### config.mk
export PLATFORM = asap7
export DESIGN_NAME = decoder_3_8
export DESIGN_NICKNAME = d
export VERILOG_FILES = /design/src/rtl/decoder_3_8.sv
export SDC_FILE = /design/constraint.sdc
export NUM_CORES = 1
export LEC_CHECK = 0
export BUFFER_PORTS_ARGS = -buffer_cell BUFx2_ASAP7_75t_R
export CORE_MARGIN = 1.5
export CORE_UTILIZATION = 30
export CORNER = BC
export DETAILED_ROUTE_END_ITERATION = 7
export HOLD_SLACK_MARGIN = 15.0
export PLACE_DENSITY = 0.51
export SKIP_CTS_REPAIR_TIMING = 1
export SLEW_MARGIN = 20
export SYNTH_ARGS = -nofsm -noshare
export SYNTH_HDL_FRONTEND = slang
export SYNTH_SLANG_ARGS = --single-unit
### constraint.sdc
# times in ps, capacitances in fF
create_clock -name clk -period 80 [get_ports clk]
set_clock_uncertainty 5 [all_clocks]
set_input_delay 4 -clock clk [delete_from_list [all_inputs] [get_ports clk]]
set_output_delay 4 -clock clk [all_outputs]
set_load 1 [all_outputs]
### src/rtl/decoder_3_8.sv
`default_nettype none
// ============================================================================
// Module   : decoder_3_8
// Brief    : Registered 3-to-8 one-hot decoder with active-high enable and
//            optional output inversion (OUT_ACTIVE_LOW). Define the macro
//            DECODER_3_8_HIT_CNT_EN to add per-line saturating hit counters
//            readable through cnt_idx/cnt_val.
// Revision : 1.0 - initial release
// ============================================================================
module decoder_3_8 #(
    parameter bit OUT_ACTIVE_LOW = 1'b0
) (
    input  logic       clk,
    input  logic       rst_n,
    input  logic [2:0] sel_in,
    input  logic       enable,
`ifdef DECODER_3_8_HIT_CNT_EN
    input  logic [2:0] cnt_idx,
    output logic [7:0] cnt_val,
`endif
    output logic [7:0] dec_out,
    output logic       dec_valid
);

    // XOR mask doubles as the idle/reset value of the output bus.
    localparam logic [7:0] c_pol_mask = OUT_ACTIVE_LOW ? 8'hFF : 8'h00;
    localparam logic [7:0] c_one      = 8'h01;
    localparam logic [7:0] c_cnt_max  = 8'hFF;

    logic [7:0] dec_raw;
    logic [7:0] dec_out_d;
    logic [7:0] dec_out_q;
    logic       dec_valid_d;
    logic       dec_valid_q;

    always_comb begin
        dec_raw     = 8'h00;
        if (enable) begin
            dec_raw = c_one << sel_in;
        end
        dec_out_d   = dec_raw ^ c_pol_mask;
        dec_valid_d = enable;
    end

    always_ff @(posedge clk or negedge rst_n) begin
        if (!rst_n) begin
            dec_out_q   <= c_pol_mask;
            dec_valid_q <= 1'b0;
        end else begin
            dec_out_q   <= dec_out_d;
            dec_valid_q <= dec_valid_d;
        end
    end

    assign dec_out   = dec_out_q;
    assign dec_valid = dec_valid_q;

`ifdef DECODER_3_8_HIT_CNT_EN
    logic [7:0] hit_cnt_d [8];
    logic [7:0] hit_cnt_q [8];
    logic [7:0] cnt_val_d;
    logic [7:0] cnt_val_q;

    always_comb begin
        for (int k = 0; k < 8; k++) begin
            hit_cnt_d[k] = hit_cnt_q[k];
            if (enable && (sel_in == 3'(k)) && (hit_cnt_q[k] != c_cnt_max)) begin
                hit_cnt_d[k] = hit_cnt_q[k] + 8'd1;
            end
        end
        // Read the current (pre-increment) value so a same-cycle hit is not visible yet.
        cnt_val_d = hit_cnt_q[cnt_idx];
    end

    always_ff @(posedge clk or negedge rst_n) begin
        if (!rst_n) begin
            for (int k = 0; k < 8; k++) begin
                hit_cnt_q[k] <= 8'h00;
            end
            cnt_val_q <= 8'h00;
        end else begin
            for (int k = 0; k < 8; k++) begin
                hit_cnt_q[k] <= hit_cnt_d[k];
            end
            cnt_val_q <= cnt_val_d;
        end
    end

    assign cnt_val = cnt_val_q;
`endif

`ifndef SYNTHESIS
    a_sel_known : assert property (@(posedge clk) disable iff (!rst_n)
        enable |-> !$isunknown(sel_in))
        else $error("decoder_3_8: sel_in unknown while enable is high");

    a_one_hot : assert property (@(posedge clk) disable iff (!rst_n)
        $onehot0(dec_out_q ^ c_pol_mask))
        else $error("decoder_3_8: more than one output line active");
`endif

endmodule
`default_nettype wire

### asap7_excerpts/config.mk
# Some lines of asap7/config.mk
# The design's config.mk overrides what is set with ?=.
export DONT_USE_CELLS          = *x1p*_ASAP7* *xp*_ASAP7*
export DONT_USE_CELLS          += SDF* ICG*
export PLACE_DENSITY ?= 0.60
export MIN_ROUTING_LAYER       ?= M2
export MIN_CLK_ROUTING_LAYER   ?= M4
export MAX_ROUTING_LAYER       ?= M7
### asap7_excerpts/tech.lef
# Some lines of asap7/lef/asap7_tech_1x_201209.lef
LAYER M1
  TYPE ROUTING ;
  DIRECTION VERTICAL ;
  PITCH 0.036 ;
  WIDTH 0.018 ;
END M1
LAYER M2
  TYPE ROUTING ;
  DIRECTION HORIZONTAL ;
  WIDTH 0.018 ;
  PITCH 0.045 0.036 ;
END M2
LAYER M3
  TYPE ROUTING ;
  DIRECTION VERTICAL ;
  PITCH 0.036 ;
  WIDTH 0.018 ;
END M3
LAYER M4
  TYPE ROUTING ;
  DIRECTION HORIZONTAL ;
  PITCH 0.048 ;
  WIDTH 0.024 ;
END M4
LAYER M5
  TYPE ROUTING ;
  DIRECTION VERTICAL ;
  PITCH 0.048 ;
  WIDTH 0.024 ;
END M5
LAYER M6
  TYPE ROUTING ;
  DIRECTION HORIZONTAL ;
  PITCH 0.064 ;
  WIDTH 0.032 ;
END M6
LAYER M7
  TYPE ROUTING ;
  DIRECTION VERTICAL ;
  PITCH 0.064 ;
  WIDTH 0.032 ;
  TYPE ROUTING ;
  DIRECTION VERTICAL ;
END M7
# Some lines of asap7/lef/asap7sc7p5t_28_R_1x_220121a.lef
SITE asap7sc7p5t
  CLASS CORE ;
  SIZE 0.054 BY 0.270 ;
END asap7sc7p5t
### asap7_excerpts/setRC.tcl
# Some lines of asap7/setRC.tcl
# Resistance in kohm and capacitance in fF, per um of wire. Final timing uses extracted values instead.
set_layer_rc -layer M2 -resistance 4.62311E-02 -capacitance 1.84542E-01
set_layer_rc -layer M3 -resistance 3.63251E-02 -capacitance 1.53955E-01
set_layer_rc -layer M4 -resistance 2.03083E-02 -capacitance 1.89434E-01
set_layer_rc -layer M5 -resistance 1.93005E-02 -capacitance 1.71593E-01
set_layer_rc -layer M6 -resistance 1.18619E-02 -capacitance 1.76146E-01
set_layer_rc -layer M7 -resistance 1.25311E-02 -capacitance 1.47030E-01
set_wire_rc -signal -resistance 3.23151E-02 -capacitance 1.73323E-01
set_wire_rc -clock -resistance 5.13971E-02 -capacitance 1.44549E-01
### asap7_excerpts/cells.lib
/* Excerpt of the cell library that the flow read, with its values unchanged. Cells: for some kinds
   of gate, the type with the most instances after synthesis of the first run. Some cells of the
   worst setup path after layout of the first run are included. Delay tables are given for some arcs
   of that path, cut to the rows and columns near its slews and loads. Units and nominal conditions,
   the same in each file, are given once. Everything else is left out. */
/* asap7/lib/NLDM/asap7sc7p5t_INVBUF_RVT_FF_nldm_220122.lib.gz */
library (asap7sc7p5t_INVBUF_RVT_FF_nldm_211120) {
  delay_model : table_lookup;
  capacitive_load_unit (1,ff);
  leakage_power_unit : "1pW";
  time_unit : "1ps";
  voltage_unit : "1V";
  nom_temperature : 0;
  nom_voltage : 0.77;
  operating_conditions (PVT_0P77V_0C) {
    process : 1;
    temperature : 0;
    voltage : 0.77;
  }
  lu_table_template (delay_template_7x7_x1) {
    variable_1 : input_net_transition;
    variable_2 : total_output_net_capacitance;
  }
  cell (BUFx3_ASAP7_75t_R) {
    area : 0.08748;
    pin (Y) {
      direction : output;
      function : "A";
      timing () {
        related_pin : "A";
        timing_sense : positive_unate;
        timing_type : combinational;
        cell_rise (delay_template_7x7_x1) {
          index_1 ("5, 10");
          index_2 ("1.44, 2.88");
          values ( \
            "11.5991, 13.2707", \
            "13.1278, 14.7776" \
          );
        }
      }
    }
    pin (A) {
      direction : input;
      capacitance : 0.693513;
    }
  }
  cell (INVx1_ASAP7_75t_R) {
    area : 0.04374;
    leakage_power () {
      value : 32.6162;
    }
    pin (Y) {
      direction : output;
      function : "!A";
      timing () {
        related_pin : "A";
        timing_sense : negative_unate;
        timing_type : combinational;
        cell_rise (delay_template_7x7_x1) {
          index_1 ("10, 20, 40");
          index_2 ("0.72, 1.44");
          values ( \
            "6.61307, 8.77241", \
            "8.68634, 11.5546", \
            "11.5826, 15.3862" \
          );
        }
      }
    }
    pin (A) {
      direction : input;
      capacitance : 0.683716;
    }
  }
}
/* asap7/lib/NLDM/asap7sc7p5t_SIMPLE_RVT_FF_nldm_211120.lib.gz */
library (asap7sc7p5t_SIMPLE_RVT_FF_nldm_250407) {
  cell (AND4x2_ASAP7_75t_R) {
    area : 0.11664;
    cell_leakage_power : 82.5272;
    leakage_power () {
      value : 82.5272;
    }
    pin (Y) {
      direction : output;
      function : "(A * B * C * D)";
    }
    pin (A) {
      direction : input;
      capacitance : 0.656848;
    }
    pin (B) {
      direction : input;
      capacitance : 0.613642;
    }
    pin (C) {
      direction : input;
      capacitance : 0.611367;
    }
    pin (D) {
      direction : input;
      capacitance : 0.629098;
    }
  }
  cell (NOR2x1_ASAP7_75t_R) {
    area : 0.08748;
    cell_leakage_power : 45.8729;
    leakage_power () {
      value : 45.8729;
    }
    pin (Y) {
      direction : output;
      function : "(!A * !B)";
    }
    pin (A) {
      direction : input;
      capacitance : 1.08944;
    }
    pin (B) {
      direction : input;
      capacitance : 1.10419;
    }
  }
  cell (TIEHIx1_ASAP7_75t_R) {
    area : 0.04374;
    cell_leakage_power : 0.864846;
    leakage_power () {
      value : 0.864846;
    }
    pin (H) {
      direction : output;
      function : "1";
    }
  }
}
/* asap7/lib/NLDM/asap7sc7p5t_SEQ_RVT_FF_nldm_220123.lib */
library (asap7sc7p5t_SEQ_RVT_FF_nldm_220123) {
  lu_table_template (delay_template_7x7) {
    variable_1 : input_net_transition;
    variable_2 : total_output_net_capacitance;
  }
  cell (DFFASRHQNx1_ASAP7_75t_R) {
    area : 0.37908;
    leakage_power () {
      value : 190.671;
    }
    pin (QN) {
      direction : output;
      function : "IQN";
      timing () {
        related_pin : "CLK";
        timing_sense : non_unate;
        timing_type : rising_edge;
        cell_fall (delay_template_7x7) {
          index_1 ("10, 20, 40");
          index_2 ("0.72, 1.44");
          values ( \
            "38.0546, 41.9779", \
            "40.8568, 44.7739", \
            "45.0069, 48.9207" \
          );
        }
      }
    }
    pin (CLK) {
      direction : input;
      capacitance : 0.503152;
    }
    pin (D) {
      direction : input;
      capacitance : 0.623429;
    }
    pin (RESETN) {
      direction : input;
      capacitance : 0.802909;
    }
    pin (SETN) {
      direction : input;
      capacitance : 1.16446;
    }
    ff (IQN,IQNN) {
      clear : "!SETN";
      clocked_on : "CLK";
      next_state : "!D";
      preset : "!RESETN";
    }
  }
}
Yosys cells after proc, flatten, opt, wreduce, memory -nomap -nowiden
Cells that the tools add are included.
{"block": "word_totals", "ff_bits": 9, "inputBits": 6, "output_inout_bits": 9}
{"block": "op_classes", "shift": 1, "mux": 1}
{"operator": "$mux W8", "count": 1}
{"operator": "$shl A1 B3 Y8 const A", "count": 1}

Depth between registers and ports, before layout
Gate-level depths: netlist of the first run.
{"block": "logic_depth", "ltp_word": 2, "mapped_depth": 2, "mapped_depth_nobuf": 2}

Worst setup path after synthesis of the first run
OpenSTA, ideal clock, no wires.
{"block": "synth_timing", "path_type": "register to output", "start": "register dec_out_q[0] (netlist: dec_out[0])", "end": "output port dec_out[0]", "arrival_ps": 43.2, "t_required_ps": 71.0, "slack_ps": 27.8, "stages_incl_launch_ff": 2, "n_path_buf": 0, "cell_sequence": "DFFASRHQNx1 > INVx1"}
{"element": "start, declared", "line_no": "32", "rtl": "logic [7:0] dec_out_q;"}
{"element": "start signal, assigned", "line_no": "47", "rtl": "dec_out_q <= c_pol_mask;"}
{"element": "start signal, assigned", "line_no": "50", "rtl": "dec_out_q <= dec_out_d;"}
{"element": "end, declared", "line_no": "21", "rtl": "output logic [7:0] dec_out,"}
No word-level cell between the ends.

Worst setup path in the final report of the first run
{"block": "layout_timing", "start": "register dec_out_q[2] (netlist: dec_out[2])", "end": "output port dec_out[2]"}
No word-level cell between the ends.

Cells and area after synthesis of the first run, for the excerpt's cell types
{"cell_type": "DFFASRHQNx1", "count": 9, "total_area_um2": 3.412}
{"cell_type": "INVx1", "count": 9, "total_area_um2": 0.394}
{"cell_type": "AND4x2", "count": 5, "total_area_um2": 0.583}
{"cell_type": "NOR2x1", "count": 1, "total_area_um2": 0.087}
{"cell_type": "TIEHIx1", "count": 1, "total_area_um2": 0.044}
{"cell_type": "types not in the excerpt (4)", "count": 6, "total_area_um2": 0.467}
{"cell_type": "all cells", "count": 31, "total_area_um2": 4.986}

Worst setup path after layout of the first run, arc by arc
Loads are pin plus wire capacitance. Wire resistance can move a delay away from a plain table lookup.
{"block": "layout_path_start", "path_type": "register to output", "launch_clock_arrival_ps": 28.8}
{"cell_type": "DFFASRHQNx1", "arc": "CLK->QN", "edge_in_out": "rise->fall", "wire_delay_in_ps": 0.0, "input_transition_ps": 14.4, "load_cap_fF": 0.74, "cell_delay_ps": 39.4, "out_arrival_ps": 68.2}
{"cell_type": "INVx1", "arc": "A->Y", "edge_in_out": "fall->rise", "wire_delay_in_ps": 0.1, "input_transition_ps": 14.2, "load_cap_fF": 0.81, "cell_delay_ps": 7.8, "out_arrival_ps": 76.0}
{"cell_type": "BUFx3", "arc": "A->Y", "edge_in_out": "rise->rise", "wire_delay_in_ps": 0.1, "input_transition_ps": 9.0, "load_cap_fF": 1.13, "cell_delay_ps": 12.4, "out_arrival_ps": 88.5}
{"block": "layout_path_end", "arrival_ps": 88.6, "t_required_ps": 71.0, "slack_ps": -17.6}

==> results of run 1 <==
final cells by class:
cell class,count,area [um^2]
clock buffers,4,0.452
repair buffers,36,2.76
inverters,12,0.583
fillers,82,5.95
well taps,28,0.816
multi-input cells,9,0.948
tie cells,9,0.394
flip-flops and latches,9,3.41
worst min path at each step:
stage                   start         end  slack, ps  cells past startpoint
finish              sel_in[0]  dec_out[7]         17                      5
global route        sel_in[0]  dec_out[7]         16                      5
CTS                     rst_n  dec_out[2]        -33                      1
detailed placement      rst_n  dec_out[2]          4                      1
global placement        rst_n  dec_out[2]          4                      1
floorplan               rst_n  dec_out[0]        -18                      0
cells in the final DEF (no fill, tap or decap):
| cell type | netlist | routed |
|---|---|---|
| BUFx2_ASAP7_75t_R | 0 | 30 |
| BUFx3_ASAP7_75t_R | 0 | 9 |
| INVx3_ASAP7_75t_R | 1 | 1 |
| NOR2x1_ASAP7_75t_R | 1 | 1 |
| INVx2_ASAP7_75t_R | 2 | 2 |
| AND4x1_ASAP7_75t_R | 1 | 1 |
| INVx1_ASAP7_75t_R | 9 | 9 |
| BUFx12_ASAP7_75t_R | 0 | 1 |
| TIEHIx1_ASAP7_75t_R | 1 | 9 |
| AND3x1_ASAP7_75t_R | 2 | 2 |
| DFFASRHQNx1_ASAP7_75t_R | 9 | 9 |
| AND4x2_ASAP7_75t_R | 5 | 5 |
state kept, by name, indices dropped and copies added, names as in the netlist:
register	cells
dec_out	8
dec_valid	1
kinds of logic (layout without fill, tap and decap cells):
logic type             Yosys count  after routing
other                            1              9
buffers and inverters           12             52
DFF                              9              9
and+or+nand+nor                  9              9
report_power, final:
part           internal, mW  leakage [nW]  switching, mW  total, mW
Combinational        0.0327          2.93         0.0292     0.0619
Clock                 0.134         0.359         0.0645      0.198
Sequential            0.109         0.936        0.00135      0.110
Total                 0.275          4.22         0.0950      0.371
critical path: cells and delay by family, from the launching register on:
| kind | cells | cell delay, ps |
|---|---|---|
| buf+inv | 2 | 20 |
| flops | 1 | 39 |
layer usage:
layer / routed length [um] / global-route usage, %
M7: 0 / 0
M6: 0 / 0
M5: 3 / 1.27
M4: 10 / 1.75
M3: 54 / 3.47
M2: 42 / 4.22
per-stage QoR:
step                hold slack, ps  TNS [ps]
floorplan                    -17.9         0
global placement              4.03         0
detailed placement            4.05         0
CTS                          -32.9      -160
global route                  16.0      -225
finish                        16.9      -193
==> results.md, run 1 <==
- Outcome: complete, but fails checks
- Violations in the final reports: negative setup slack
- Average instance area after synthesis: 0.161 um^2
- Final estimated routing congestion in global placement: 0.485
- Worst-case clock buffer depth: 2
- Largest area contributor in the synthesized netlist: DFFASRHQNx1_ASAP7_75t_R
- Total I/O pin count: 15
- Final setup violating endpoints: 16
- Final routed wire length divided by cell count: 1.03 um
- Detailed Routing Iterations Pass 1: 3
- Compound-Gate Fraction of Synth Area: 0%
- Buffers on Ports: 14
- Synth Cell Area: 4.99 um^2
- DRC violations left: 0
- Final critical-path required period: about 100 ps
- Overall global routing resource usage: under 10%
- First-pass GRT wire length: 132 um
- Adder-cell share of the synthesized area: 0%
- Die span in x: 7.08 um
- Max-slew violation count: 0
- Pin count of the biggest net entering global routing: 10
- Area fraction of the dominant cell type after synthesis: 68.4%
- Power per unit of standard cell area: ~40000 nW/um^2
- Worst path max stage delay: 39 ps
- Vias: 427
- Type of the worst setup path: register to primary output
- CTS H-tree depth: 1
- Post-synth top cells: DFFASRHQNx1_ASAP7_75t_R, INVx1_ASAP7_75t_R, AND4x2_ASAP7_75t_R, AND3x1_ASAP7_75t_R, INVx2_ASAP7_75t_R
- Floorplan die height: 7.08 um
- Worst relative slew slack: 91.2%
- Synth async-reset ratio: 100%
- Number of nets with antenna violations after routing: 0
- CP max-delay cell: DFFASRHQNx1_ASAP7_75t_R
- Overall routed net length: 110 um
- Number of placement rows: 14
- Number of DRC markers after the initial detailed-route iteration: 4
- Total clock buffers created by CTS: 3
- CTS tree: built
- Most used flip-flop cell after synthesis: DFFASRHQNx1_ASAP7_75t_R
- Setup WS post-layout: -17.6 ps
- Leakage Power: between 4 and 5 nW
- Area after detailed placement: 7.17 um^2
- Post-Syn Instances: 31
- Unique masters post-synth: 9
- Clock Sink Count: 9
- GR Overflow Total: 0
- Launching element of the worst setup path: dec_out[2]
- Post-Layout Inst Area: approximately 9.4 um^2
- End point of the critical path: dec_out[2]
- Path class of the lowest-slack min-delay path: primary input to register
- Reported max-cap violation count: 0
- Utilization of the core after routing: 61.1%
- Root buffer cell: BUFx2_ASAP7_75t_R
- Overall power after layout: around 0.37 mW
- Highest clock rate: 10200 MHz
- Count of warnings emitted by yosys: 1
- Simple-gate area share of the yosys netlist: 19.0%
- XOR/XNOR share of the synthesized area: 0%
- Post-Place Worst Slack: 4.59 ps
- Total die area: 50.1 um^2
- Number of nets in the finished design: 86
- Seq/Total Area, Yosys: between 60 and 70%
- Maximum fanout along the worst path: 1
- Critical Path Sink Type: primary output
- Critical-path cell list: INVx1, BUFx3
- Combinational family with the most area after synthesis: simple AND/OR/NAND/NOR gates
- Fraction of layout instances using a drive strength above 1: 60.8%
- Post-route non-filler standard cell count: between 100 and 150
- Worst-path clk slew: 14 ps
- Peak VDD IR: 0.00589 V
- Final Cycle Share: 122%
- Top cells by area, synth: DFFASRHQNx1_ASAP7_75t_R, AND4x2_ASAP7_75t_R, INVx1_ASAP7_75t_R, AND3x1_ASAP7_75t_R, INVx2_ASAP7_75t_R
- Via-per-instance ratio: 3.99
- Required time reported for the critical path endpoint: a little over 70 ps
- Core area: 15.3 um^2
- Area growth from synthesis to final layout: 87.7%
- CP startpoint kind: register
- Cell count after placement: 81
- Seq cells post-synth: 9
- RSZ-0062 raised after global routing: true
- Worst-margin pin slew: 28.1 ps
- ANT cells: 0
- Effective utilization at floorplan: 32.6%
- Final Hold Violating Endpoints: 0
- Half-perimeter wire length after detailed placement: 66.3 um
- Vias in the first global route: 310
- Data arrival time of the critical path: 89 ps
No activity file was read; power rests on OpenSTA's default activity.
==> inputs of run 2 (changes only) <==
--- a/config.mk
+++ b/config.mk
@@ -5,13 +5,13 @@
 export SDC_FILE = /design/constraint.sdc
 export NUM_CORES = 1
 export LEC_CHECK = 0
-export BUFFER_PORTS_ARGS = -buffer_cell BUFx2_ASAP7_75t_R
 export CORE_MARGIN = 1.5
 export CORE_UTILIZATION = 30
 export CORNER = BC
 export DETAILED_ROUTE_END_ITERATION = 7
+export DONT_BUFFER_PORTS = 1
 export HOLD_SLACK_MARGIN = 15.0
-export PLACE_DENSITY = 0.51
+export PLACE_DENSITY = 0.43
 export SKIP_CTS_REPAIR_TIMING = 1
 export SLEW_MARGIN = 20
 export SYNTH_ARGS = -nofsm -noshare
==> run 2 against run 1 <==
Effect of this change:
- the run still ends with negative setup slack unresolved
- sequential power barely moved
- total power fell by 22%
- final cell count fell by 5.6%
- cell area fell by 7.8%
- combinational power fell by 12%
- non-clock buffer count fell by 6
- global-route usage rose by 0.22 points
- core utilization fell by 4.8 points
- sequential cell count did not move
- critical path depth fell by 1
- routed wire length rose by 2.7%
- maximum frequency rose by 14%
==> results.md, run 2 (same netlist as run 1, synthesis figures left out) <==
- DRC violations left: 0 (unchanged)
- Reported max-cap violation count: 0 (unchanged)
- Worst-case clock buffer depth: 2 (unchanged)
- Number of placement rows: 14 (unchanged)
- Most common library cell in the layout ignoring fill and taps: BUFx2_ASAP7_75t_R
- Required time reported for the critical path endpoint: 71 ps (about the same)
- First-pass GRT wire length: 128 um (-3.0%)
- Violations in the final reports: negative setup slack
- Final estimated routing congestion in global placement: 0.503 (+3.6%)
- CP max-delay cell: DFFASRHQNx1_ASAP7_75t_R
- Commonest non-fill, non-tap cells in the layout: BUFx2_ASAP7_75t_R, INVx1_ASAP7_75t_R, DFFASRHQNx1_ASAP7_75t_R, TIEHIx1_ASAP7_75t_R, AND4x2_ASAP7_75t_R
- Outcome: complete, but fails checks
- Max-slew violation count: 0 (unchanged)
- Vias: 433 (+1.4%)
- Buffers on Ports: 0 (-14)
- Number of DRC markers after the initial detailed-route iteration: 1 (-3)
- Number of filler cells placed in the layout: 90 (+9.8%)
- Total die area: 50.1 um^2 (unchanged)
- Critical Path Sink Type: primary output
- Pin count of the biggest net entering global routing: 10 (unchanged)
- Overall routed net length: 113 um (+2.7%)
- Fraction of layout instances using a drive strength above 1: 57.5% (-3.2 points)
- Post-Place Worst Slack: 25.2 ps (+20.6 ps)
- Overall power after layout: 0.288 mW (-22%)
- Number of nets with antenna violations after routing: 0 (unchanged)
- Total clock buffers created by CTS: 3 (unchanged)
- Worst-path clk slew: 12 ps (-2 ps)
- Die span in x: 7.08 um (unchanged)
- Final Hold Violating Endpoints: 0 (unchanged)
- DRT M2 WL: 34 um (-19%)
- Hold depth: 5 (unchanged)
- Final Cycle Share: 107% (-15 points)
- Buffer and inverter count on the worst path: 1 (-1)
- Max reg flops: 8 (unchanged)
- Highest clock rate: 11700 MHz (+14%)
- Vias in the first global route: 279 (-10%)
- CTS tree: built
- Half-perimeter wire length after detailed placement: 66 um (-0.45%)
- Floorplan die height: 7.08 um (unchanged)
- Core area: 15.3 um^2 (unchanged)
- Worst path max stage delay: 39 ps (about the same)
- Final critical-path required period: 85.7 ps (-12.0 ps)
- Start point of the worst min-delay path: sel_in[1]
- Data arrival time of the critical path: 77 ps (-12 ps)
- Endpoint, Worst Hold: dec_out[0]
- Worst relative slew slack: 91.0% (-0.20 points)
- Total length of routed M3 wires: 58 um (+7.4%)
- Overall global routing resource usage: 2.35% (+0.22 points)
- Via-per-instance ratio: 4.29 (+7.4%)
- Number of nets in the finished design: 80 (-7.0%)
- Total I/O pin count: 15 (unchanged)
- Clock Sink Count: 9 (unchanged)
- Maximum fanout along the worst path: 1 (unchanged)
- Setup WS post-layout: -5.67 ps (+12.0 ps)
- Area growth from synthesis to final layout: 73.1%
- Worst-margin pin slew: 28.8 ps (+0.640 ps)
- M4 wire length: 11 um (+10%)
- Root buffer cell: BUFx2_ASAP7_75t_R
- ANT cells: 0 (unchanged)
- Critical-path cell list: INVx1
- Effective utilization at floorplan: 32.6% (unchanged)
- Gate family responsible for the most delay along the worst path: flip-flops
- Leakage Power: 3.47 nW (-18%)
- Path class of the lowest-slack min-delay path: primary input to register
- RSZ-0062 raised after global routing: true
- Power per unit of standard cell area: 33400 nW/um^2 (-16%)
- Detailed Routing Iterations Pass 1: 2 (-1)
- Final routed wire length divided by cell count: 1.12 um (+8.8%)
- CP startpoint kind: register
- Final setup violating endpoints: 11 (-5)
- GR Overflow Total: 0 (unchanged)
- CTS H-tree depth: 1 (unchanged)
- Launching element of the worst setup path: dec_valid
- Peak VDD IR: 0.00476 V (-19%)
- Type of the worst setup path: register to primary output
==> run 2: cell types whose count changed in the layout (fill, tap and decap cells not counted), sizes merged <==
| cell | change |
|---|---|
| BUF | -6 |
==> run 2: final cells by class <==
type                    instances  area (um^2)  area share [%]
well taps                      28        0.816            9.46
tie cells                       9        0.394            4.56
repair buffers                 30         2.19            25.3
flip-flops and latches          9         3.41            39.5
inverters                      12        0.583            6.76
multi-input cells               9        0.948            11.0
clock buffers                   4        0.292            3.38
==> run 2: worst min-delay path, delay by kind of cell <==
family,cells,cell delay [ps]
buffers and inverters,3,36
AND/OR/NAND/NOR,2,21
==> run 2: how the worst max path moves through the flow <==
stage / cells past startpoint / end
after floorplan: 1 / dec_out[0]
after global placement: 2 / dec_out[3]
after detailed placement: 1 / dec_valid
after CTS: 1 / dec_valid
after global routing: 1 / dec_valid
final: 1 / dec_valid
==> run 2: power by group <==
group	internal (mW)	switching, mW
Sequential	0.109	0.00135
Clock	0.0660	0.0573
Combinational	0.0268	0.0278
==> run 2: per-stage QoR <==
stage | util [%] | cell area, um^2 | hold slack [ps] | instances | setup TNS [ps]
after floorplan | - | 5.34 | -17.9 | 39 | 0
after global placement | 40.2 | 6.15 | -17.7 | 67 | 0
after detailed placement | 40.2 | 6.15 | -17.7 | 67 | 0
after CTS | 42.1 | 6.44 | -49.3 | 71 | -54.5
after global routing | 56.4 | 8.63 | 16.2 | 101 | -88.7
final | 56.4 | 8.63 | 15.9 | 101 | -51.4
==> run 2: routing by layer <==
metal  share of wire (%)  track usage (%)  vias to the layer above
M7                     0                0                        -
M6                     0                0                        0
M5                   7.1             2.71                        0
M4                   9.7             2.41                       16
M3                    51             3.72                       30
M2                    30             3.17                      219
M1                     -                -                      168
